This run uses the IHP SG13G2 PDK with a modified .lib file. The gates' delay, capacitance and power values were changed, so the results differ from those of the original IHP SG13G2. The other PDK files (.lef, .gds, wire RC) are unchanged.

File: src/rtl/raster_pkg.sv
// ---------------------------------------------------------------------------
// raster_pkg
// Shared definitions for the raster bounding-box walker:
//   - default screen geometry and fixed-point format
//   - coordinate width (signed fixed point) and pixel-index width
//   - walker FSM state encoding
//   - signed min/max helpers over three vertices
// ---------------------------------------------------------------------------
package raster_pkg;

    localparam int SCREEN_W_DEFAULT  = 640;
    localparam int SCREEN_H_DEFAULT  = 480;
    localparam int FRAC_BITS_DEFAULT = 6;

    localparam int COORD_W = 16;   // signed fixed-point vertex / sample width
    localparam int PIX_W   = 10;   // integer pixel index width

    typedef enum logic [1:0] {
        IDLE  = 2'd0,
        SETUP = 2'd1,
        SCAN  = 2'd2
    } state_t;

    function automatic logic signed [COORD_W-1:0] min3(
        input logic signed [COORD_W-1:0] a,
        input logic signed [COORD_W-1:0] b,
        input logic signed [COORD_W-1:0] c
    );
        logic signed [COORD_W-1:0] m;
        m = (a < b) ? a : b;
        m = (m < c) ? m : c;
        return m;
    endfunction

    function automatic logic signed [COORD_W-1:0] max3(
        input logic signed [COORD_W-1:0] a,
        input logic signed [COORD_W-1:0] b,
        input logic signed [COORD_W-1:0] c
    );
        logic signed [COORD_W-1:0] m;
        m = (a > b) ? a : b;
        m = (m > c) ? m : c;
        return m;
    endfunction

endpackage

File: src/rtl/bbox_setup.sv
// ---------------------------------------------------------------------------
// bbox_setup
// Purely combinational bounding-box computation for one triangle.
// Per axis: min/max of the three vertex coordinates, arithmetic shift down to
// integer pixels (floor), clamp to the screen, and an empty flag.
//
// Ports:
//   v0x..v2y   in   signed fixed-point vertex coordinates
//   xmin/xmax  out  clamped integer column range
//   ymin/ymax  out  clamped integer row range
//   empty      out  bbox lies fully off-screen or is inverted after clamping
// ---------------------------------------------------------------------------
module bbox_setup
    import raster_pkg::*;
#(
    parameter int SCREEN_W  = SCREEN_W_DEFAULT,
    parameter int SCREEN_H  = SCREEN_H_DEFAULT,
    parameter int FRAC_BITS = FRAC_BITS_DEFAULT
) (
    input  logic signed [COORD_W-1:0] v0x,
    input  logic signed [COORD_W-1:0] v0y,
    input  logic signed [COORD_W-1:0] v1x,
    input  logic signed [COORD_W-1:0] v1y,
    input  logic signed [COORD_W-1:0] v2x,
    input  logic signed [COORD_W-1:0] v2y,
    output logic        [PIX_W-1:0]   xmin,
    output logic        [PIX_W-1:0]   xmax,
    output logic        [PIX_W-1:0]   ymin,
    output logic        [PIX_W-1:0]   ymax,
    output logic                      empty
);

    // Axis 0 is x, axis 1 is y.
    logic signed [COORD_W-1:0] coord    [2][3];
    logic signed [COORD_W-1:0] lo_int   [2];
    logic signed [COORD_W-1:0] hi_int   [2];
    logic        [PIX_W-1:0]   lo_clamp [2];
    logic        [PIX_W-1:0]   hi_clamp [2];
    logic        [1:0]         off_screen;
    logic        [1:0]         inverted;

    assign coord[0][0] = v0x;
    assign coord[0][1] = v1x;
    assign coord[0][2] = v2x;
    assign coord[1][0] = v0y;
    assign coord[1][1] = v1y;
    assign coord[1][2] = v2y;

    generate
        for (genvar gi = 0; gi < 2; gi++) begin : g_axis
            localparam int LIMIT = (gi == 0) ? SCREEN_W : SCREEN_H;
            localparam logic signed [COORD_W-1:0] LIMIT_S = COORD_W'(LIMIT);
            localparam logic signed [COORD_W-1:0] MAX_S   = COORD_W'(LIMIT - 1);
            localparam logic signed [COORD_W-1:0] ZERO_S  = '0;

            // Arithmetic shift floors negative coordinates toward -inf, so a
            // vertex at -0.5 px lands in column -1, not column 0.
            assign lo_int[gi] = min3(coord[gi][0], coord[gi][1], coord[gi][2]) >>> FRAC_BITS;
            assign hi_int[gi] = max3(coord[gi][0], coord[gi][1], coord[gi][2]) >>> FRAC_BITS;

            // Off-screen is judged on the unclamped range; clamping alone
            // would fold a wholly off-screen box onto the screen edge.
            assign off_screen[gi] = (hi_int[gi] < ZERO_S) || (lo_int[gi] >= LIMIT_S);

            assign lo_clamp[gi] = (lo_int[gi] < ZERO_S) ? '0 :
                                  (lo_int[gi] > MAX_S)  ? MAX_S[PIX_W-1:0] :
                                                          lo_int[gi][PIX_W-1:0];
            assign hi_clamp[gi] = (hi_int[gi] < ZERO_S) ? '0 :
                                  (hi_int[gi] > MAX_S)  ? MAX_S[PIX_W-1:0] :
                                                          hi_int[gi][PIX_W-1:0];

            assign inverted[gi] = lo_clamp[gi] > hi_clamp[gi];
        end
    endgenerate

    assign xmin  = lo_clamp[0];
    assign xmax  = hi_clamp[0];
    assign ymin  = lo_clamp[1];
    assign ymax  = hi_clamp[1];
    assign empty = (|off_screen) || (|inverted);

endmodule

File: src/rtl/raster_bbox_walker.sv
// ---------------------------------------------------------------------------
// raster_bbox_walker
// Accepts a triangle, computes its screen-clamped bounding box and walks every
// pixel of that box in row-major order, offering one pixel-centre sample point
// per cycle to the downstream stage through a valid/ready handshake.
//
// Ports:
//   clk, rst_n              clock, asynchronous active-low reset
//   tri_valid / tri_ready   triangle handshake (ready only when idle)
//   v0x..v2y                signed fixed-point vertices of the offered triangle
//   t_v0x..t_v2y            vertices latched at accept, held until next accept
//   pix_valid / pix_ready   sample-point handshake
//   px, py                  fixed-point pixel-centre sample coordinates
//   pix_x, pix_y            integer pixel column / row
//   pix_last                final pixel of the current triangle
//   busy                    triangle in setup or scan
//
// Timing: accept cycle -> SETUP cycle (bbox registered, first pixel loaded)
// -> first pix_valid two cycles after accept.
// ---------------------------------------------------------------------------
module raster_bbox_walker
    import raster_pkg::*;
#(
    parameter int SCREEN_W  = SCREEN_W_DEFAULT,
    parameter int SCREEN_H  = SCREEN_H_DEFAULT,
    parameter int FRAC_BITS = FRAC_BITS_DEFAULT
) (
    input  logic                      clk,
    input  logic                      rst_n,

    input  logic                      tri_valid,
    output logic                      tri_ready,
    input  logic signed [COORD_W-1:0] v0x,
    input  logic signed [COORD_W-1:0] v0y,
    input  logic signed [COORD_W-1:0] v1x,
    input  logic signed [COORD_W-1:0] v1y,
    input  logic signed [COORD_W-1:0] v2x,
    input  logic signed [COORD_W-1:0] v2y,

    output logic signed [COORD_W-1:0] t_v0x,
    output logic signed [COORD_W-1:0] t_v0y,
    output logic signed [COORD_W-1:0] t_v1x,
    output logic signed [COORD_W-1:0] t_v1y,
    output logic signed [COORD_W-1:0] t_v2x,
    output logic signed [COORD_W-1:0] t_v2y,

    output logic                      pix_valid,
    input  logic                      pix_ready,
    output logic        [COORD_W-1:0] px,
    output logic        [COORD_W-1:0] py,
    output logic        [PIX_W-1:0]   pix_x,
    output logic        [PIX_W-1:0]   pix_y,
    output logic                      pix_last,
    output logic                      busy
);

    localparam int HALF_PIX = 1 << (FRAC_BITS - 1);

    // Pixel index -> fixed-point pixel centre.
    function automatic logic [COORD_W-1:0] centre(input logic [PIX_W-1:0] idx);
        return (COORD_W'(idx) << FRAC_BITS) + COORD_W'(HALF_PIX);
    endfunction

    state_t            state_reg;
    state_t            state_next;

    logic [PIX_W-1:0]  bb_xmin;
    logic [PIX_W-1:0]  bb_xmax;
    logic [PIX_W-1:0]  bb_ymin;
    logic [PIX_W-1:0]  bb_ymax;
    logic              bb_empty;

    // Walk limits captured in SETUP; ymin is not needed once the walk starts.
    logic [PIX_W-1:0]  xmin_reg;
    logic [PIX_W-1:0]  xmax_reg;
    logic [PIX_W-1:0]  ymax_reg;

    logic [PIX_W-1:0]  x_next;
    logic [PIX_W-1:0]  y_next;
    logic              last_next;

    logic              accept;
    logic              advance;

    assign accept  = tri_valid && tri_ready;
    assign advance = pix_valid && pix_ready;

    // -----------------------------------------------------------------------
    // Bounding box from the latched vertices (valid during SETUP).
    // -----------------------------------------------------------------------
    bbox_setup #(
        .SCREEN_W  (SCREEN_W),
        .SCREEN_H  (SCREEN_H),
        .FRAC_BITS (FRAC_BITS)
    ) u_bbox_setup (
        .v0x   (t_v0x),
        .v0y   (t_v0y),
        .v1x   (t_v1x),
        .v1y   (t_v1y),
        .v2x   (t_v2x),
        .v2y   (t_v2y),
        .xmin  (bb_xmin),
        .xmax  (bb_xmax),
        .ymin  (bb_ymin),
        .ymax  (bb_ymax),
        .empty (bb_empty)
    );

    // -----------------------------------------------------------------------
    // FSM: state register
    // -----------------------------------------------------------------------
    always_ff @(posedge clk or negedge rst_n) begin
        if (!rst_n) begin
            state_reg <= IDLE;
        end else begin
            state_reg <= state_next;
        end
    end

    // -----------------------------------------------------------------------
    // FSM: next-state logic
    // -----------------------------------------------------------------------
    always_comb begin
        state_next = state_reg;
        case (state_reg)
            IDLE:    if (accept)               state_next = SETUP;
            SETUP:   state_next = bb_empty ? IDLE : SCAN;
            SCAN:    if (advance && pix_last)  state_next = IDLE;
            default: state_next = IDLE;
        endcase
    end

    // -----------------------------------------------------------------------
    // FSM: outputs (decoded from the registered state, so glitch-free and
    // correct while reset is held)
    // -----------------------------------------------------------------------
    always_comb begin
        tri_ready = 1'b0;
        busy      = 1'b0;
        case (state_reg)
            IDLE:    tri_ready = 1'b1;
            SETUP:   busy      = 1'b1;
            SCAN:    busy      = 1'b1;
            default: tri_ready = 1'b0;
        endcase
    end

    // -----------------------------------------------------------------------
    // Vertex latch
    // -----------------------------------------------------------------------
    always_ff @(posedge clk or negedge rst_n) begin
        if (!rst_n) begin
            t_v0x <= '0;
            t_v0y <= '0;
            t_v1x <= '0;
            t_v1y <= '0;
            t_v2x <= '0;
            t_v2y <= '0;
        end else if (accept) begin
            t_v0x <= v0x;
            t_v0y <= v0y;
            t_v1x <= v1x;
            t_v1y <= v1y;
            t_v2x <= v2x;
            t_v2y <= v2y;
        end
    end

    // -----------------------------------------------------------------------
    // Row-major step: wrap x back to xmin and bump y at the end of a row.
    // last_next looks one pixel ahead so pix_last is registered alongside
    // the pixel it belongs to.
    // -----------------------------------------------------------------------
    always_comb begin
        if (pix_x == xmax_reg) begin
            x_next = xmin_reg;
            y_next = pix_y + PIX_W'(1);
        end else begin
            x_next = pix_x + PIX_W'(1);
            y_next = pix_y;
        end
        last_next = (x_next == xmax_reg) && (y_next == ymax_reg);
    end

    // -----------------------------------------------------------------------
    // Pixel counters and registered sample outputs. Nothing changes while a
    // pixel is offered but not taken, which keeps outputs stable on stalls.
    // -----------------------------------------------------------------------
    always_ff @(posedge clk or negedge rst_n) begin
        if (!rst_n) begin
            xmin_reg  <= '0;
            xmax_reg  <= '0;
            ymax_reg  <= '0;
            pix_x     <= '0;
            pix_y     <= '0;
            px        <= '0;
            py        <= '0;
            pix_last  <= 1'b0;
            pix_valid <= 1'b0;
        end else begin
            case (state_reg)
                SETUP: begin
                    if (!bb_empty) begin
                        xmin_reg  <= bb_xmin;
                        xmax_reg  <= bb_xmax;
                        ymax_reg  <= bb_ymax;
                        pix_x     <= bb_xmin;
                        pix_y     <= bb_ymin;
                        px        <= centre(bb_xmin);
                        py        <= centre(bb_ymin);
                        pix_last  <= (bb_xmin == bb_xmax) && (bb_ymin == bb_ymax);
                        pix_valid <= 1'b1;
                    end
                end
                SCAN: begin
                    if (advance) begin
                        if (pix_last) begin
                            pix_valid <= 1'b0;
                            pix_last  <= 1'b0;
                        end else begin
                            pix_x    <= x_next;
                            pix_y    <= y_next;
                            px       <= centre(x_next);
                            py       <= centre(y_next);
                            pix_last <= last_next;
                        end
                    end
                end
                default: begin
                end
            endcase
        end
    end

endmodule

File: config.mk
export PLATFORM = ihp-sg13g2
export DESIGN_NAME = raster_bbox_walker
export DESIGN_NICKNAME = d
export VERILOG_FILES = /design/src/rtl/raster_pkg.sv /design/src/rtl/bbox_setup.sv /design/src/rtl/raster_bbox_walker.sv
export SDC_FILE = /design/constraint.sdc
export NUM_CORES = 1
export LEC_CHECK = 0
export BUFFER_PORTS_ARGS = -buffer_cell sg13g2_buf_1
export CORE_MARGIN = 20
export CORE_UTILIZATION = 58
export DETAILED_ROUTE_END_ITERATION = 8
export LIB_FILES = /design/modified/sg13g2_stdcell_typ_1p20V_25C.lib
export PLACE_DENSITY_LB_ADDON = 0.12
export SYNTH_ARGS = -nofsm -noshare
export SYNTH_HDL_FRONTEND = slang
export SYNTH_HIERARCHICAL = 1
export SYNTH_SLANG_ARGS = --single-unit
File: constraint.sdc
create_clock -name clk -period 6.9 [get_ports clk]
set_clock_uncertainty 0.1 [all_clocks]
set_input_delay 1.38 -clock clk [delete_from_list [all_inputs] [get_ports clk]]
set_output_delay 1.38 -clock clk [all_outputs]
set_load 0.02 [all_outputs]
File: ihp-sg13g2_excerpts/config.mk
# Excerpt of ihp-sg13g2/config.mk
# The design's config.mk overrides what is set with ?=.
export DONT_USE_CELLS += \
sg13g2_lgcp_1 \
sg13g2_sighold \
sg13g2_slgcp_1 \
sg13g2_dfrbp_2
export IO_PLACER_V ?= Metal2
export IO_PLACER_H ?= Metal3
export CORE_MARGIN ?= 17.5
export PLACE_DENSITY ?= 0.65
export MIN_ROUTING_LAYER    ?= Metal2
export MAX_ROUTING_LAYER    ?= Metal5
File: ihp-sg13g2_excerpts/tech.lef
# Excerpt of ihp-sg13g2/lef/sg13g2_tech.lef
LAYER Metal2
  TYPE ROUTING ;
  DIRECTION VERTICAL ;
  PITCH 0.48 ;
  WIDTH 0.20 ;
END Metal2
LAYER Metal3
  TYPE ROUTING ;
  DIRECTION HORIZONTAL ;
  PITCH 0.42 ;
  WIDTH 0.20 ;
END Metal3
LAYER Metal4
  TYPE ROUTING ;
  DIRECTION VERTICAL ;
  PITCH 0.48 ;
  WIDTH 0.20 ;
END Metal4
LAYER Metal5
  TYPE ROUTING ;
  DIRECTION HORIZONTAL ;
  PITCH 0.42 ;
  WIDTH 0.20 ;
END Metal5
# Excerpt of ihp-sg13g2/lef/sg13g2_stdcell.lef
SITE CoreSite
  CLASS CORE ;
  SIZE 0.48 BY 3.78 ;
END CoreSite
File: ihp-sg13g2_excerpts/setRC.tcl
# Excerpt of ihp-sg13g2/setRC.tcl
# Resistance in kohm and capacitance in pF, per um of wire. Final timing uses extracted values instead.
set_layer_rc -layer Metal2 -resistance 2.53519E-03 -capacitance 1.69121E-04
set_layer_rc -layer Metal3 -resistance 1.54329E-03 -capacitance 1.82832E-04
set_layer_rc -layer Metal4 -resistance 6.31424E-04 -capacitance 1.66454E-04
set_layer_rc -layer Metal5 -resistance 6.84051E-04 -capacitance 8.57431E-05
set_wire_rc -signal -resistance 2.07259E-03 -capacitance 1.73072E-04
set_wire_rc -clock -resistance 2.48603E-03 -capacitance 1.44812E-04
File: ihp-sg13g2_excerpts/modified/cells.lib
/* modified .lib: these are not the original PDK's values */
/* An excerpt, not the whole library; the values are the modified ones that the flow read. Cells:
   for some kinds of gate, the type with the most instances after synthesis (run 1). Some cells of
   the worst setup path after synthesis (run 1) are included. Delay tables are given for some arcs
   of that path, cut to the rows and columns near its slews and loads. Where several tables fit an
   arc's edges, the slowest sets its delay; tables that set no delay on this path are left out.
   Further tables are examples, with their first few index points only. Other cells, attributes and
   tables are omitted. */
/* /design/modified/sg13g2_stdcell_typ_1p20V_25C.lib (modified) */
library (sg13g2_stdcell_typ_1p20V_25C) {
  delay_model : table_lookup;
  capacitive_load_unit (1,pf);
  leakage_power_unit : "1pW";
  time_unit : "1ns";
  voltage_unit : "1V";
  nom_voltage : 1.2;
  power_lut_template (POWER_7x7ds1) {
    variable_1 : input_transition_time;
    variable_2 : total_output_net_capacitance;
  }
  lu_table_template (TIMING_DELAY_7x7ds1) {
    variable_1 : input_net_transition;
    variable_2 : total_output_net_capacitance;
  }
  power_lut_template (passive_POWER_7x1ds1) {
    variable_1 : input_transition_time;
  }
  cell (sg13g2_a21oi_1) {
    area : 9.072;
    cell_leakage_power : 185.453;
    pin (Y) {
      direction : "output";
      function : "!((A1*A2)+B1)";
      timing () {
        related_pin : "A1";
        timing_sense : negative_unate;
        timing_type : combinational;
        cell_fall (TIMING_DELAY_7x7ds1) {
          index_1 ("0.0966, 0.174, 0.3294, 0.6408");
          index_2 ("0.001, 0.0234");
          values ( \
            "0.104322, 0.267956", \
            "0.132037, 0.324119", \
            "0.17043, 0.413063", \
            "0.224021, 0.54577" \
          );
        }
      }
    }
    pin (A1) {
      direction : "input";
      capacitance : 0.00355643;
      rise_capacitance : 0.00352339;
      fall_capacitance : 0.00358947;
    }
    pin (A2) {
      direction : "input";
      capacitance : 0.0035984;
      rise_capacitance : 0.00365307;
      fall_capacitance : 0.00354373;
    }
    pin (B1) {
      direction : "input";
      capacitance : 0.00339638;
      rise_capacitance : 0.00347958;
      fall_capacitance : 0.00331319;
    }
  }
  cell (sg13g2_and2_1) {
    area : 9.072;
    cell_leakage_power : 213.296;
    pin (X) {
      direction : "output";
      function : "(A*B)";
      timing () {
        related_pin : "A";
        timing_sense : positive_unate;
        timing_type : combinational;
        cell_rise (TIMING_DELAY_7x7ds1) {
          index_1 ("0.0186, 0.0966");
          index_2 ("0.001, 0.0234, 0.039");
          values ( \
            "0.078231, 0.159397, 0.210966", \
            "0.116215, 0.198529, 0.250009" \
          );
        }
      }
    }
    pin (A) {
      direction : "input";
      capacitance : 0.00371214;
      rise_capacitance : 0.00371478;
      fall_capacitance : 0.00370948;
    }
    pin (B) {
      direction : "input";
      capacitance : 0.00370274;
      rise_capacitance : 0.00378067;
      fall_capacitance : 0.0036248;
    }
  }
  cell (sg13g2_buf_1) {
    area : 7.2576;
    cell_leakage_power : 112.523;
    pin (X) {
      direction : "output";
      function : "A";
    }
    pin (A) {
      direction : "input";
      capacitance : 0.00334982;
      rise_capacitance : 0.00339324;
      fall_capacitance : 0.00330639;
    }
  }
  cell (sg13g2_buf_8) {
    area : 23.5872;
    pin (X) {
      direction : "output";
      function : "A";
      timing () {
        related_pin : "A";
        timing_sense : positive_unate;
        timing_type : combinational;
        cell_rise (TIMING_DELAY_7x7ds1) {
          index_1 ("0.0966, 0.174, 0.3294, 0.6408");
          index_2 ("0.001, 0.1872, 0.312");
          values ( \
            "0.117098, 0.209619, 0.264266", \
            "0.147845, 0.24282, 0.29735", \
            "0.192305, 0.292859, 0.346948", \
            "0.253605, 0.366104, 0.419314" \
          );
        }
      }
    }
    pin (A) {
      direction : "input";
      capacitance : 0.0126774;
      rise_capacitance : 0.0128891;
      fall_capacitance : 0.0124656;
    }
  }
  cell (sg13g2_dfrbpq_1) {
    area : 48.9888;
    cell_leakage_power : 449.254;
    pin (Q) {
      direction : "output";
      function : "IQ";
      timing () {
        related_pin : "CLK";
        timing_sense : non_unate;
        timing_type : rising_edge;
        cell_fall (TIMING_DELAY_7x7ds1) {
          index_1 ("0.0186, 0.0966");
          index_2 ("0.0234, 0.039");
          values ( \
            "0.263489, 0.307101", \
            "0.311035, 0.35482" \
          );
        }
      }
    }
    pin (CLK) {
      direction : "input";
      capacitance : 0.00371137;
      rise_capacitance : 0.00397893;
      fall_capacitance : 0.00339922;
      internal_power () {
        rise_power (passive_POWER_7x1ds1) {
          index_1 ("0.0186, 0.0966, 0.174");
          values ( \
            "0.00927931, 0.00895482, 0.008977" \
          );
        }
      }
    }
    pin (D) {
      direction : "input";
      capacitance : 0.00190229;
      rise_capacitance : 0.00188877;
      fall_capacitance : 0.00191582;
    }
    pin (RESET_B) {
      direction : "input";
      capacitance : 0.00681612;
      rise_capacitance : 0.00682943;
      fall_capacitance : 0.00680503;
    }
    ff (IQ,IQN) {
      clear : "RESET_B'";
      clocked_on : "CLK";
      next_state : "D";
    }
  }
  cell (sg13g2_inv_1) {
    area : 5.4432;
    cell_leakage_power : 90.7246;
    pin (Y) {
      direction : "output";
      function : "!(A)";
      timing () {
        related_pin : "A";
        timing_sense : negative_unate;
        timing_type : combinational;
        cell_rise (TIMING_DELAY_7x7ds1) {
          index_1 ("0.0186, 0.0966, 0.174");
          index_2 ("0.001, 0.0234, 0.039");
          values ( \
            "0.0238551, 0.0984804, 0.148639", \
            "0.0462067, 0.14776, 0.199917", \
            "0.0573728, 0.186795, 0.245035" \
          );
        }
      }
    }
    pin (A) {
      direction : "input";
      capacitance : 0.00332624;
      rise_capacitance : 0.00338627;
      fall_capacitance : 0.00326622;
    }
  }
  cell (sg13g2_mux2_1) {
    area : 18.144;
    cell_leakage_power : 389.216;
    pin (X) {
      direction : "output";
      function : "(!S*A0)+(S*A1)";
      timing () {
        related_pin : "S";
        timing_sense : negative_unate;
        timing_type : combinational;
        when : "(A0 * !A1)";
        cell_fall (TIMING_DELAY_7x7ds1) {
          index_1 ("0.0186, 0.0966, 0.174");
          index_2 ("0.001, 0.0234");
          values ( \
            "0.243948, 0.360244", \
            "0.302706, 0.418875", \
            "0.340148, 0.456109" \
          );
        }
      }
      internal_power () {
        related_pin : "S";
        rise_power (POWER_7x7ds1) {
          index_1 ("0.0186, 0.0966, 0.174");
          index_2 ("0.001, 0.0234, 0.039");
          values ( \
            "0.0056276, 0.00586357, 0.00588062", \
            "0.00557097, 0.00579497, 0.00583118", \
            "0.00555162, 0.00573173, 0.00576992" \
          );
        }
      }
    }
    pin (A0) {
      direction : "input";
      capacitance : 0.00367033;
      rise_capacitance : 0.00372637;
      fall_capacitance : 0.00361427;
    }
    pin (A1) {
      direction : "input";
      capacitance : 0.00380769;
      rise_capacitance : 0.00386351;
      fall_capacitance : 0.00375186;
    }
    pin (S) {
      direction : "input";
      capacitance : 0.00666641;
      rise_capacitance : 0.0067275;
      fall_capacitance : 0.00660532;
    }
  }
  cell (sg13g2_nand2_1) {
    area : 7.2576;
    cell_leakage_power : 141.367;
    pin (Y) {
      direction : "output";
      function : "!(A*B)";
    }
    pin (A) {
      direction : "input";
      capacitance : 0.0034054;
      rise_capacitance : 0.00345462;
      fall_capacitance : 0.00335618;
    }
    pin (B) {
      direction : "input";
      capacitance : 0.00351418;
      rise_capacitance : 0.00365332;
      fall_capacitance : 0.00337504;
    }
  }
  cell (sg13g2_nand3_1) {
    area : 9.072;
    pin (Y) {
      direction : "output";
      function : "!(A*B*C)";
      timing () {
        related_pin : "B";
        timing_sense : negative_unate;
        timing_type : combinational;
        cell_fall (TIMING_DELAY_7x7ds1) {
          index_1 ("0.0966, 0.174");
          index_2 ("0.001, 0.0234");
          values ( \
            "0.133226, 0.374749", \
            "0.162014, 0.427746" \
          );
        }
      }
    }
    pin (A) {
      direction : "input";
      capacitance : 0.00339813;
      rise_capacitance : 0.00344057;
      fall_capacitance : 0.00335568;
    }
    pin (B) {
      direction : "input";
      capacitance : 0.0035512;
      rise_capacitance : 0.00367559;
      fall_capacitance : 0.0034268;
    }
    pin (C) {
      direction : "input";
      capacitance : 0.00351542;
      rise_capacitance : 0.00365829;
      fall_capacitance : 0.00337255;
    }
  }
  cell (sg13g2_nor2_1) {
    area : 7.2576;
    cell_leakage_power : 145.116;
    pin (Y) {
      direction : "output";
      function : "!(A+B)";
    }
    pin (A) {
      direction : "input";
      capacitance : 0.00410492;
      rise_capacitance : 0.00406644;
      fall_capacitance : 0.00414339;
    }
    pin (B) {
      direction : "input";
      capacitance : 0.00394073;
      rise_capacitance : 0.00404024;
      fall_capacitance : 0.00384121;
    }
  }
  cell (sg13g2_nor4_1) {
    area : 10.8864;
    pin (Y) {
      direction : "output";
      function : "!(A+B+C+D)";
      timing () {
        related_pin : "D";
        timing_sense : negative_unate;
        timing_type : combinational;
        cell_rise (TIMING_DELAY_7x7ds1) {
          index_1 ("0.174, 0.3294");
          index_2 ("0.001, 0.0234");
          values ( \
            "0.154895, 0.530904", \
            "0.192009, 0.608761" \
          );
        }
      }
    }
    pin (A) {
      direction : "input";
      capacitance : 0.00403211;
      rise_capacitance : 0.00398574;
      fall_capacitance : 0.00407847;
    }
    pin (B) {
      direction : "input";
      capacitance : 0.00405405;
      rise_capacitance : 0.00404172;
      fall_capacitance : 0.00406636;
    }
    pin (C) {
      direction : "input";
      capacitance : 0.00401265;
      rise_capacitance : 0.00403133;
      fall_capacitance : 0.00399395;
    }
    pin (D) {
      direction : "input";
      capacitance : 0.003824;
      rise_capacitance : 0.00394802;
      fall_capacitance : 0.00369999;
    }
  }
  cell (sg13g2_o21ai_1) {
    area : 9.072;
    cell_leakage_power : 130.439;
    pin (Y) {
      direction : "output";
      function : "!((A1+A2)*B1)";
      timing () {
        related_pin : "B1";
        timing_sense : negative_unate;
        timing_type : combinational;
        when : "(!A1 * A2)";
        cell_rise (TIMING_DELAY_7x7ds1) {
          index_1 ("0.0966, 0.174");
          index_2 ("0.001, 0.0234");
          values ( \
            "0.0754879, 0.222357", \
            "0.0943936, 0.27701" \
          );
        }
      }
      internal_power () {
        related_pin : "B1";
        rise_power (POWER_7x7ds1) {
          index_1 ("0.0186, 0.0966");
          index_2 ("0.001, 0.0234, 0.039");
          values ( \
            "0.00181245, 0.00236207, 0.00235391", \
            "0.00164831, 0.00210947, 0.00215118" \
          );
        }
      }
    }
    pin (A1) {
      direction : "input";
      capacitance : 0.00354013;
      rise_capacitance : 0.00363739;
      fall_capacitance : 0.00344287;
    }
    pin (A2) {
      direction : "input";
      capacitance : 0.00350763;
      rise_capacitance : 0.00370392;
      fall_capacitance : 0.00331134;
    }
    pin (B1) {
      direction : "input";
      capacitance : 0.00337011;
      rise_capacitance : 0.0034646;
      fall_capacitance : 0.00327562;
    }
  }
  cell (sg13g2_or2_1) {
    area : 9.072;
    cell_leakage_power : 191.875;
    pin (X) {
      direction : "output";
      function : "(A+B)";
      timing () {
        related_pin : "A";
        timing_sense : positive_unate;
        timing_type : combinational;
        cell_rise (TIMING_DELAY_7x7ds1) {
          index_1 ("0.0186, 0.0966");
          index_2 ("0.001, 0.0234");
          values ( \
            "0.0552394, 0.119894", \
            "0.0916598, 0.156827" \
          );
        }
      }
    }
    pin (A) {
      direction : "input";
      capacitance : 0.00271563;
      rise_capacitance : 0.00270523;
      fall_capacitance : 0.00272601;
    }
    pin (B) {
      direction : "input";
      capacitance : 0.00252683;
      rise_capacitance : 0.00258386;
      fall_capacitance : 0.0024698;
    }
  }
  cell (sg13g2_tielo) {
    area : 7.2576;
    cell_leakage_power : 65.3682;
    pin (L_LO) {
      direction : "output";
      function : "0";
    }
  }
  cell (sg13g2_xnor2_1) {
    area : 14.5152;
    cell_leakage_power : 153.866;
    pin (Y) {
      direction : "output";
      function : "!(A^B)";
    }
    pin (A) {
      direction : "input";
      capacitance : 0.00567801;
      rise_capacitance : 0.00571153;
      fall_capacitance : 0.00564449;
    }
    pin (B) {
      direction : "input";
      capacitance : 0.00513919;
      rise_capacitance : 0.00516071;
      fall_capacitance : 0.00511768;
    }
  }
  cell (sg13g2_xor2_1) {
    area : 14.5152;
    pin (X) {
      direction : "output";
      function : "(A^B)";
      timing () {
        related_pin : "B";
        timing_sense : positive_unate;
        timing_type : combinational;
        when : "!A";
        cell_fall (TIMING_DELAY_7x7ds1) {
          index_1 ("0.0186, 0.0966");
          index_2 ("0.001, 0.0234");
          values ( \
            "0.104444, 0.18302", \
            "0.14471, 0.225149" \
          );
        }
      }
    }
    pin (A) {
      direction : "input";
      capacitance : 0.00580272;
      rise_capacitance : 0.00587179;
      fall_capacitance : 0.00573365;
    }
    pin (B) {
      direction : "input";
      capacitance : 0.00518697;
      rise_capacitance : 0.00526894;
      fall_capacitance : 0.00510499;
    }
  }
}
The following results are with the modified .lib, not the original.
### The excerpt's cells in the synthesized netlist (run 1)

Instances and area
* mux2_1: count 191, area 3465.5 um^2
* dfrbpq_1: count 151, area 7397.3 um^2
* o21ai_1: count 104, area 943.5 um^2
* nand2_1: count 86, area 624.2 um^2
* nor2_1: count 86, area 624.2 um^2
* a21oi_1: count 83, area 753.0 um^2
* buf_1: count 75, area 544.3 um^2
* inv_1: count 71, area 386.5 um^2
* xnor2_1: count 49, area 711.2 um^2
* and2_1: count 44, area 399.2 um^2
* nand3_1: count 43, area 390.1 um^2
* xor2_1: count 40, area 580.6 um^2
* nor4_1: count 14, area 152.4 um^2
* buf_8: count 12, area 283.0 um^2
* or2_1: count 12, area 108.9 um^2
* tielo: count 2, area 14.5 um^2
* types not in the excerpt (26): count 305, area 3529.8 um^2
* all cells: count 1368, area 20908.2 um^2

### Cell delays on the worst setup path before layout (run 1)

No wires, ideal clock.

* path type: register to register
* clock arrival at the launching flip-flop: 0.0000 ns

Arcs
* dfrbpq_1: arc CLK -> Q, transitions rise -> fall, input transition 0.0000 ns, fanout 3, load capacitance 0.0362 pF, arc delay 0.2880 ns
* buf_8: arc A -> X, transitions fall -> fall, input transition 0.1472 ns, fanout 9, load capacitance 0.0300 pF, arc delay 0.1587 ns
* nor2b_2: arc B_N -> Y, transitions fall -> fall, input transition 0.0395 ns, fanout 3, load capacitance 0.0154 pF, arc delay 0.1334 ns
* nor4_2: arc A -> Y, transitions fall -> rise, input transition 0.1016 ns, fanout 4, load capacitance 0.0138 pF, arc delay 0.2900 ns
* a21oi_1: arc A1 -> Y, transitions rise -> fall, input transition 0.2460 ns, fanout 2, load capacitance 0.0070 pF, arc delay 0.2076 ns
* a21o_2: arc A2 -> X, transitions fall -> fall, input transition 0.1490 ns, fanout 2, load capacitance 0.0097 pF, arc delay 0.2872 ns
* a21o_2: arc B1 -> X, transitions fall -> fall, input transition 0.0653 ns, fanout 1, load capacitance 0.0125 pF, arc delay 0.2365 ns
* buf_8: arc A -> X, transitions fall -> fall, input transition 0.0687 ns, fanout 9, load capacitance 0.0377 pF, arc delay 0.1250 ns
* a21oi_2: arc A1 -> Y, transitions fall -> rise, input transition 0.0389 ns, fanout 4, load capacitance 0.0331 pF, arc delay 0.2214 ns
* buf_8: arc A -> X, transitions rise -> rise, input transition 0.2489 ns, fanout 10, load capacitance 0.0662 pF, arc delay 0.2035 ns
* mux2_2: arc S -> X, transitions rise -> fall, input transition 0.0682 ns, fanout 2, load capacitance 0.0087 pF, arc delay 0.3423 ns
* xnor2_1: arc B -> Y, transitions fall -> rise, input transition 0.0862 ns, fanout 1, load capacitance 0.0037 pF, arc delay 0.1140 ns
* nand3_1: arc B -> Y, transitions rise -> fall, input transition 0.1109 ns, fanout 3, load capacitance 0.0120 pF, arc delay 0.2594 ns
* nor4_1: arc B -> Y, transitions fall -> rise, input transition 0.2151 ns, fanout 1, load capacitance 0.0036 pF, arc delay 0.2588 ns
* a221oi_1: arc B2 -> Y, transitions rise -> fall, input transition 0.1855 ns, fanout 1, load capacitance 0.0074 pF, arc delay 0.2067 ns
* nor2b_2: arc A -> Y, transitions fall -> rise, input transition 0.1552 ns, fanout 1, load capacitance 0.0129 pF, arc delay 0.1389 ns
* buf_8: arc A -> X, transitions rise -> rise, input transition 0.1231 ns, fanout 9, load capacitance 0.0606 pF, arc delay 0.1575 ns
* mux2_1: arc S -> X, transitions rise -> fall, input transition 0.0589 ns, fanout 2, load capacitance 0.0089 pF, arc delay 0.3150 ns
* xor2_1: arc B -> X, transitions fall -> fall, input transition 0.0913 ns, fanout 1, load capacitance 0.0040 pF, arc delay 0.1527 ns
* nor4_1: arc C -> Y, transitions fall -> rise, input transition 0.0871 ns, fanout 1, load capacitance 0.0037 pF, arc delay 0.2033 ns
* nand4_1: arc B -> Y, transitions rise -> fall, input transition 0.1751 ns, fanout 1, load capacitance 0.0037 pF, arc delay 0.2342 ns
* nor4_1: arc D -> Y, transitions fall -> rise, input transition 0.2004 ns, fanout 1, load capacitance 0.0036 pF, arc delay 0.2062 ns
* a22oi_1: arc B2 -> Y, transitions rise -> fall, input transition 0.1976 ns, fanout 1, load capacitance 0.0033 pF, arc delay 0.1385 ns
* o21ai_1: arc B1 -> Y, transitions fall -> rise, input transition 0.1227 ns, fanout 1, load capacitance 0.0019 pF, arc delay 0.0882 ns

* arrival time: 4.9670 ns
* required time: 6.6152 ns
* slack: 1.6482 ns

The following results are with the modified .lib, not the original.
==> impl_metrics.py, run 1 <==
metrics = {
    "outcome": {
        "result_of_the_run": "finished with violations",
        "violations": "fanout limit",
    },
    "finish": {
        "drive_above_1_share_pct": 5.04,
        "finalNetCount": 1801,
        "filler_cells": 1751,
        "most_common_library_cell_in_the_layout_ignoring_fill_and_taps": "sg13g2_buf_1",
        "mostFrequentLayoutCells": "sg13g2_buf_1 (370), sg13g2_mux2_1 (191), sg13g2_dfrbpq_1 (151)",
        "num_antenna_cells": 0,
        "area_delta_synth_final_pct": 16.1,
    },
    "synth": {
        "syn-instance-count": 1368,
        "synth-seq-cells": 151,
        "synth_area_um2": 20900,
        "synthesis.yosys.warnings": 4,
        "fraction_of_the_yosys_area_taken_by_sequential_cells_pct": 35.4,
        "syn-mean-instance-area_um2": 15.3,
        "yosysUniqueCellTypes": 42,
    },
    "cts": {
        "clockRootBuffer": "sg13g2_buf_8",
        "tritoncts_clock_tree": "done",
        "number_of_buffers_created_by_cts": 49,
        "cts_num_sinks": 151,
        "clk_latency_ns": 0.58,
        "path_clk_slew_ns": 0.04,
        "htree_levels": 5,
        "max-clock-path-buffers": 3,
        "post_cts_hold_buffer_count": 0,
    },
    "worst_setup_path": {
        "crit_family": "simple AND/OR/NAND/NOR gates",
        "worstRegToRegCells": 23,
        "start_kind": "flop",
        "setup_crit_start": "t_v1x[14]",
        "slowest_delay_ns": 0.44,
        "crit_fanout": 8,
        "worst-setup-path-type": "flop to flop",
        "crit_required_ns": 7.17,
        "cp_common_cell": "sg13g2_buf_1",
        "worst_reg_to_reg_setup_slack_ns": 0.49,
        "end_kind": "flop",
        "worst-endpoint-arrival_ns": 6.68,
        "slowest_stage": "sg13g2_mux2_1",
        "rr_startpoint": "t_v1x[14]",
        "crit_path_cell_trace": "buf_1 -> nor2b_1 -> nor4_2 -> a21oi_1 -> a21o_2 -> a21o_2 -> buf_1 -> a21oi_2 -> buf_1 -> buf_1 -> mux2_1 -> nand2_1 -> nand3_1 -> nor4_1 -> a221oi_1 -> nor2b_2 -> mux2_1 -> xor2_1 -> nor4_1 -> nand4_1 -> nor4_1 -> a22oi_1 -> o21ai_1",
        "crit_buf_inv": 4,
        "end_of_the_worst_register_to_register_path": "pix_last",
    },
    "global_routing": {
        "antenna_violations_before_repair": 0,
        "gr-total-overflow": 0,
        "pin_count_of_the_biggest_net_entering_global_routing": 17,
        "grt_pass1_wl_um": 77900,
        "first_global_vias": 11315,
        "grt_use_total_pct": 12.7,
    },
    "floorplan": {
        "die-height_um": 230,
        "rows": 49,
        "dieArea_um2": 52800,
        "io_pins": 252,
        "number_of_tapcells": 0,
        "core-area_um2": 35100,
        "die_width_um": 230,
        "starting_density_of_the_core_pct": 59.5,
    },
    "timing": {
        "post-route-period-util_pct": 92.9,
        "count_of_final_max_slew_check_failures": 0,
        "worst-slew-pin-transition_ns": 0.813,
        "count_of_final_hold_check_violations": 0,
        "timing.slew.headroom_pct": 67.6,
        "max_freq_mhz": 156,
        "fanout_violations": 1,
        "setup_tns_ns": 0,
        "grt_setup_unrepaired": "no",
        "finalSetupViolCount": 0,
        "min_period_ns": 6.41,
    },
    "placed_design": {
        "half_perimeter_wire_length_after_detailed_placement_um": 41000,
        "portBuffers": 241,
        "placer_congestion_estimate": 0.595,
    },
    "route": {
        "first_pass_iters": 5,
        "wl_per_cell_um": 30.1,
        "postRouteAntennaNets": 0,
        "num_vias": 11204,
        "detail_route.iter0.violations": 634,
        "route.final.wire_length_um": 51500,
        "post_detailed_route_via_to_cell_ratio": 6.56,
        "drc_errors": 0,
    },
    "hold_path": {
        "hold_path.startpoint": "py[5]",
        "end_point_of_the_most_critical_hold_path": "py[5]",
        "hold_path_class": "flop to flop",
        "worstHoldPathCells": 1,
    },
    "run": {
        "cap_viol_max_count": 0,
    },
}
cell type report:
cell class	instances	area [um^2]	share of cell area (%)
timing repair buffer	372	2700	11.1
sequential	151	7400	30.5
clock buffer	58	1590	6.53
multi-input combinational	1041	12100	49.8
tie	14	102	0.418
inverter	72	394	1.62
per-stage QoR:
step           hold slack [ns]  std cells  utilization (%)  area, um^2  worst slack, ns
6_report                 0.290       1708             69.2       24300            0.487
3_5_place_dp             0.280       1646             64.5       22700            0.369
3_3_place_gp             0.277       1646             64.5       22700            0.551
4_1_cts                  0.292       1704             69.1       24300            0.332
2_1_floorplan            0.311       1380                -       21000             1.65
5_1_grt                  0.305       1708             69.2       24300           0.0745
worst max path at each step:
stage	to	slack, ns	depth (start not counted)
after floorplan	pix_last	1.65	23
after global placement	pix_last	0.55	23
after detailed placement	pix_last	0.37	23
after CTS	pix_last	0.33	23
after global routing	pix_last	0.07	23
final	pix_last	0.49	23
Yosys cell counts, drive strengths merged:
library cell / number / area share (%)
nor2b: 44 / 2.0
a21o: 26 / 1.6
a221oi: 32 / 2.2
and3: 15 / 0.91
or3: 7 / 0.43
nand3: 43 / 1.9
or4: 3 / 0.21
o21ai: 104 / 4.5
a21oi: 87 / 3.9
nand2b: 37 / 1.6
tielo: 2 / 0.069
xor2: 40 / 2.8
inv: 72 / 1.9
and4: 5 / 0.35
mux2: 194 / 17
nand2: 87 / 3.0
nand3b: 5 / 0.30
nor4: 18 / 1.1
and2: 44 / 1.9
nor2: 87 / 3.0
or2: 12 / 0.52
buf: 102 / 4.8
xnor2: 49 / 3.4
nor3: 46 / 2.1
dfrbpq: 151 / 35
a22oi: 26 / 1.3
mux4: 2 / 0.36
nand4: 28 / 1.5
layer usage:
metal   up-vias  routed length (um)  GRT usage [%]
Metal5        -                  37              0
Metal4        9                3260          0.918
Metal3      458               24000           21.2
Metal2     5172               24200           29.6
Metal1     5565                   -              -
cells by family after synthesis:
family          after synthesis  share of synthesized area, %
flops                       151                          35.4
simple gates                481                          20.9
other cells                   2                        0.0694
buf+inv                     174                          6.67
xor+xnor                     89                          6.18
compound gates              275                          13.6
mux                         196                          17.2
what timing repair did:
action                                  CTS  global route
setup buffers                             0             4
hold endpoints to repair                  0             0
endpoints found under the setup margin    0             1
gates resized for setup                   0             1
Power of run 1 is not shown: default switching activity piles up to over one toggle a cycle in this logic, so the estimate is an artifact.
==> run 2, diff against run 1 <==
ABC_AREA = 0   (was default)
BUFFER_PORTS_ARGS = default   (was -buffer_cell sg13g2_buf_1)
CORE_UTILIZATION = 60   (was 58)
DONT_BUFFER_PORTS = 1   (was default)
The following results are with the modified .lib, not the original.
==> run 2 against run 1 <==
  * The flow still finishes with violations (fanout limit)
  * Setup slack worse by 0.014 ns
  * Critical path depth is 2 lower
  * Cell count is 15% lower
  * Register-to-register slack is essentially flat
  * Final area decreased by 7.7%
  * Sequential cell count did not move
  * First-iteration DRC count fell by 1.4%
  * Global-route usage fell by 0.48 points
  * Maximum frequency fell by 0.22%
  * Core utilization is 2.8 points lower
  * Hold slack improved by 0.079 ns
  * Non-clock buffer count decreased by 259
==> impl_metrics.py, run 2 (synthesis gave the netlist of run 1 again) <==
metrics = {
    "cts": {
        "cts_num_sinks": 151,
        "tritoncts_clock_tree": "done",
        "number_of_buffers_created_by_cts": 49,
        "cts_repair_resize_count": 0,
        "htree_levels": 5,
        "path_clk_slew_ns": 0.04,
        "clk_latency_ns": 0.58,
        "clockRootBuffer": "sg13g2_buf_8",
        "max-clock-path-buffers": 3,
    },
    "finish": {
        "stdcell_area_um2": 22400,
        "drive_above_1_share_pct": 6.07,
        "finalNetCount": 1542,
        "mostFrequentLayoutCells": "sg13g2_mux2_1 (191), sg13g2_dfrbpq_1 (151), sg13g2_buf_1 (109)",
        "most_common_library_cell_in_the_layout_ignoring_fill_and_taps": "sg13g2_mux2_1",
        "filler_cells": 1683,
        "num_antenna_cells": 0,
        "area_delta_synth_final_pct": 7.24,
    },
    "worst_setup_path": {
        "start_kind": "flop",
        "crit_required_ns": 7.18,
        "worst-setup-path-type": "flop to flop",
        "worst-endpoint-arrival_ns": 6.71,
        "crit_fanout": 8,
        "end_kind": "flop",
    },
    "timing": {
        "grt_setup_unrepaired": "no",
        "setup_tns_ns": 0,
        "count_of_final_hold_check_violations": 0,
        "max_freq_mhz": 156,
        "count_of_final_max_slew_check_failures": 0,
        "worst_hold_slack_ns": 0.369,
        "min_period_ns": 6.43,
        "fanout_violations": 1,
        "finalSetupViolCount": 0,
        "post-route-period-util_pct": 93.1,
        "worst-slew-pin-transition_ns": 0.836,
        "timing.slew.headroom_pct": 66.7,
    },
    "floorplan": {
        "io_pins": 252,
        "dieArea_um2": 51400,
        "rows": 48,
        "core-area_um2": 33800,
        "number_of_tapcells": 0,
        "die-height_um": 227,
        "starting_density_of_the_core_pct": 61.9,
        "die_width_um": 227,
    },
    "global_routing": {
        "gr-total-overflow": 0,
        "first_global_vias": 10238,
        "grt_pass1_wl_um": 72800,
        "antenna_violations_before_repair": 0,
        "pin_count_of_the_biggest_net_entering_global_routing": 152,
        "grt_use_total_pct": 12.2,
    },
    "placed_design": {
        "placer_congestion_estimate": 0.604,
        "placedInstanceArea_um2": 20800,
        "half_perimeter_wire_length_after_detailed_placement_um": 37900,
        "portBuffers": 0,
    },
    "route": {
        "drc_errors": 0,
        "num_vias": 10433,
        "wl_per_cell_um": 33.5,
        "first_pass_iters": 5,
        "detail_route.iter0.violations": 625,
        "route.final.wire_length_um": 48500,
        "post_detailed_route_via_to_cell_ratio": 7.20,
        "postRouteAntennaNets": 0,
    },
    "outcome": {
        "violations": "fanout limit",
        "result_of_the_run": "finished with violations",
    },
    "run": {
        "cap_viol_max_count": 0,
    },
    "hold_path": {
        "hold_path_class": "flop to flop",
    },
}
## run 2: cell types whose count changed in the layout (fill, tap and decap cells not counted)
| cell | change |
|---|---|
| sg13g2_buf_8 | +1 |
| sg13g2_buf_2 | +1 |
| sg13g2_buf_1 | -261 |
## run 2: path summary, 6_finish.rpt
check,start,to,slack (ns),depth (start not counted)
worst max-delay path,t_v0x[12],pix_last,0.47,21
worst min-delay path,xmin_reg[5],xmin_reg[5],0.37,2
worst max register to register,t_v0x[12],pix_last,0.47,21
worst min register to register,xmin_reg[5],xmin_reg[5],0.37,2
max in group asynchronous,rst_n,t_v2y[8],5.69,0
min in group asynchronous,rst_n,t_v1x[4],0.85,0
## run 2: cell type report
| cell class | count | area (um^2) | area share (%) |
|---|---|---|---|
| tie | 14 | 102 | 0.453 |
| inverter | 72 | 394 | 1.76 |
| sequential | 151 | 7400 | 33.0 |
| timing repair buffer | 113 | 842 | 3.75 |
| clock buffer | 58 | 1590 | 7.07 |
| multi-input combinational | 1041 | 12100 | 54.0 |
## run 2: worst max-delay path: stages, from the launching register on
cell and delay, ns:
sg13g2_dfrbpq_1 0.45, sg13g2_nand2b_1 0.44, sg13g2_nand3b_1 0.19, sg13g2_nand4_1 0.26, sg13g2_a22oi_1 0.30, sg13g2_nand2b_2 0.20, sg13g2_a21oi_2 0.38, sg13g2_buf_2 0.29
sg13g2_buf_1 0.35, sg13g2_mux2_1 0.46, sg13g2_o21ai_1 0.25, sg13g2_a22oi_1 0.15, sg13g2_or3_1 0.19, sg13g2_a221oi_1 0.27, sg13g2_nor2b_2 0.26, sg13g2_buf_1 0.25
sg13g2_mux2_1 0.35, sg13g2_xnor2_1 0.26, sg13g2_nand4_1 0.27, sg13g2_nor4_1 0.28, sg13g2_a22oi_1 0.16, sg13g2_o21ai_1 0.10
## run 2: what timing repair did
action / CTS / global route
endpoints found under the setup margin: 0 / 1
hold buffers: 0 / 0
setup buffers: 0 / 3
## run 2: metrics by stage
step                std cells  utilization, %  setup slack (ns)
detailed placement       1388            61.6             0.427
finish                   1449            66.4             0.473
CTS                      1446            66.3             0.382
global placement         1388            61.6             0.535
floorplan                1380               -              1.65
global route             1449            66.4            0.0987
## run 2: metal layers
| layer | wire [um] | GRT usage (%) | part of all wire [%] |
|---|---|---|---|
| Metal5 | 85 | 0.0540 | 0.18 |
| Metal2 | 23100 | 28.3 | 48 |
| Metal4 | 2530 | 0.658 | 5.2 |
| Metal3 | 22800 | 20.7 | 47 |
Power of run 2 is left out for the same reason.
==> run 3, diff against run 2 <==
CORE_MARGIN = 17   (was 20)
The following results are with the modified .lib, not the original.
==> run 3 against run 2 <==
  * The flow still finishes with violations (fanout limit)
  * Final area barely moved
  * Critical endpoint unchanged
  * Die area decreased by 5.2%
  * Critical path depth grew 1
==> impl_metrics.py, run 3 (synthesis gave the netlist of run 1 again) <==
metrics = {
    "floorplan": {
        "core-area_um2": 33800,
        "dieArea_um2": 48700,
        "io_pins": 252,
        "rows": 48,
        "die-height_um": 221,
        "starting_density_of_the_core_pct": 61.9,
        "die_width_um": 221,
        "number_of_tapcells": 0,
    },
    "timing": {
        "max_freq_mhz": 155,
        "fin_ws_ns": 0.450,
        "fanout_violations": 1,
        "timing.slew.headroom_pct": 65.9,
        "count_of_final_hold_check_violations": 0,
        "worst-slew-pin-transition_ns": 0.856,
        "count_of_final_max_slew_check_failures": 0,
        "min_period_ns": 6.45,
        "post-route-period-util_pct": 93.5,
        "finalSetupViolCount": 0,
    },
    "placed_design": {
        "dp.cells": 1381,
        "portBuffers": 0,
        "minimum_setup_slack_after_placement_ns": 0.249,
        "half_perimeter_wire_length_after_detailed_placement_um": 37400,
        "placer_congestion_estimate": 0.609,
    },
    "finish": {
        "most_common_library_cell_in_the_layout_ignoring_fill_and_taps": "sg13g2_mux2_1",
        "mostFrequentLayoutCells": "sg13g2_mux2_1 (191), sg13g2_dfrbpq_1 (151), sg13g2_buf_1 (107)",
        "non_filler_instance_count_after_layout": 1447,
        "filler_cells": 1626,
        "num_antenna_cells": 0,
        "area.sequential_um2": 7400,
        "area_delta_synth_final_pct": 7.19,
        "finalNetCount": 1540,
        "drive_above_1_share_pct": 6.22,
        "total_area_of_multi_input_combinational_cells_um2": 12100,
        "final_util_pct": 66.3,
    },
    "cts": {
        "cts_num_sinks": 151,
        "tritoncts_clock_tree": "done",
        "max-clock-path-buffers": 3,
        "clk_latency_ns": 0.57,
        "path_clk_slew_ns": 0.04,
        "number_of_buffers_created_by_cts": 49,
        "htree_levels": 5,
        "clockRootBuffer": "sg13g2_buf_8",
        "post_cts_hold_buffer_count": 0,
    },
    "worst_setup_path": {
        "worstSetupEndpoint": "pix_last",
        "end_of_the_worst_register_to_register_path": "pix_last",
        "end_kind": "flop",
        "worst-endpoint-arrival_ns": 6.73,
        "start_kind": "flop",
        "rr_startpoint": "t_v1x[9]",
        "worst_reg_to_reg_setup_slack_ns": 0.45,
        "crit_required_ns": 7.18,
        "worst-setup-path-type": "flop to flop",
        "setup_crit_start": "t_v1x[9]",
        "crit_fanout": 8,
        "worstRegToRegCells": 22,
    },
    "route": {
        "num_vias": 10312,
        "drc_errors": 0,
        "postRouteAntennaNets": 0,
        "route.final.wire_length_um": 47700,
        "post_detailed_route_via_to_cell_ratio": 7.13,
        "wl_per_cell_um": 33.0,
        "first_pass_iters": 5,
        "detail_route.iter0.violations": 800,
    },
    "global_routing": {
        "grt_use_total_pct": 12.6,
        "grt_pass1_wl_um": 71500,
        "pin_count_of_the_biggest_net_entering_global_routing": 152,
        "first_global_vias": 10051,
        "gr-total-overflow": 0,
        "antenna_violations_before_repair": 0,
    },
    "run": {
        "cap_viol_max_count": 0,
    },
    "outcome": {
        "violations": "fanout limit",
        "result_of_the_run": "finished with violations",
    },
    "hold_path": {
        "hold_path_class": "flop to flop",
        "hold_path.startpoint": "xmin_reg[5]",
    },
}
-- run 3: cell types whose count changed in the layout (fill, tap and decap cells not counted) --
cell | previous run | this run
sg13g2_nand2b_2 | 1 | 2
sg13g2_buf_8 | 34 | 33
sg13g2_buf_1 | 109 | 107
sg13g2_buf_4 | 0 | 2
sg13g2_nand2b_1 | 36 | 35
sg13g2_buf_2 | 12 | 11
sg13g2_nand2_2 | 1 | 2
sg13g2_nand2_1 | 86 | 85
-- run 3: area by class of cell --
| cell class | instances | area share, % |
|---|---|---|
| timing repair buffer | 111 | 3.68 |
| tie | 14 | 0.453 |
| inverter | 72 | 1.76 |
| clock buffer | 58 | 7.08 |
| sequential | 151 | 33.0 |
| multi-input combinational | 1041 | 54.0 |
-- run 3: what timing repair did --
item	4_1_cts	5_1_grt
gates resized for setup	0	2
setup buffers	0	8
endpoints found under the setup margin	0	1
-- run 3: worst min-delay path by stage --
stage / to / slack, ns / depth (start not counted)
2_1_floorplan: xmin_reg[5] / 0.31 / 2
3_3_place_gp: xmin_reg[3] / 0.36 / 2
3_5_place_dp: xmin_reg[3] / 0.36 / 2
4_1_cts: xmin_reg[3] / 0.38 / 2
5_1_grt: xmin_reg[2] / 0.40 / 1
6_report: xmin_reg[5] / 0.37 / 2
-- run 3: per-layer routing --
layer | vias up | GRT usage, % | routed length [um]
Metal3 | 365 | 21.2 | 22300
Metal2 | 4874 | 29.8 | 23100
Metal1 | 5057 | - | -
Metal5 | - | 0 | 101
Metal4 | 16 | 0.324 | 2240
-- run 3: worst max-delay path: stages, from the launching register on --
cell	delay, ns
sg13g2_dfrbpq_1	0.43
sg13g2_nor2b_1	0.21
sg13g2_nor4_1	0.33
sg13g2_nand4_1	0.42
sg13g2_or2_1	0.21
sg13g2_a21o_2	0.25
sg13g2_buf_1	0.23
sg13g2_nand2_2	0.13
sg13g2_buf_4	0.18
sg13g2_mux2_2	0.36
sg13g2_a21o_2	0.26
sg13g2_a221oi_1	0.36
sg13g2_nand4_1	0.27
sg13g2_o21ai_1	0.42
sg13g2_buf_1	0.30
sg13g2_o21ai_1	0.14
sg13g2_nor2_1	0.28
sg13g2_xor2_1	0.29
sg13g2_nor4_1	0.25
sg13g2_nand4_1	0.28
sg13g2_nor4_1	0.27
sg13g2_a22oi_1	0.17
sg13g2_o21ai_1	0.10
-- run 3: per-stage QoR --
stage | TNS [ns] | cell area [um^2] | hold WS [ns]
after floorplan | 0 | 21000 | 0.311
after global placement | 0 | 20700 | 0.355
after detailed placement | 0 | 20700 | 0.360
after CTS | 0 | 22300 | 0.376
after global routing | -0.0157 | 22400 | 0.400
final | 0 | 22400 | 0.374
Power of run 3 is left out for the same reason.
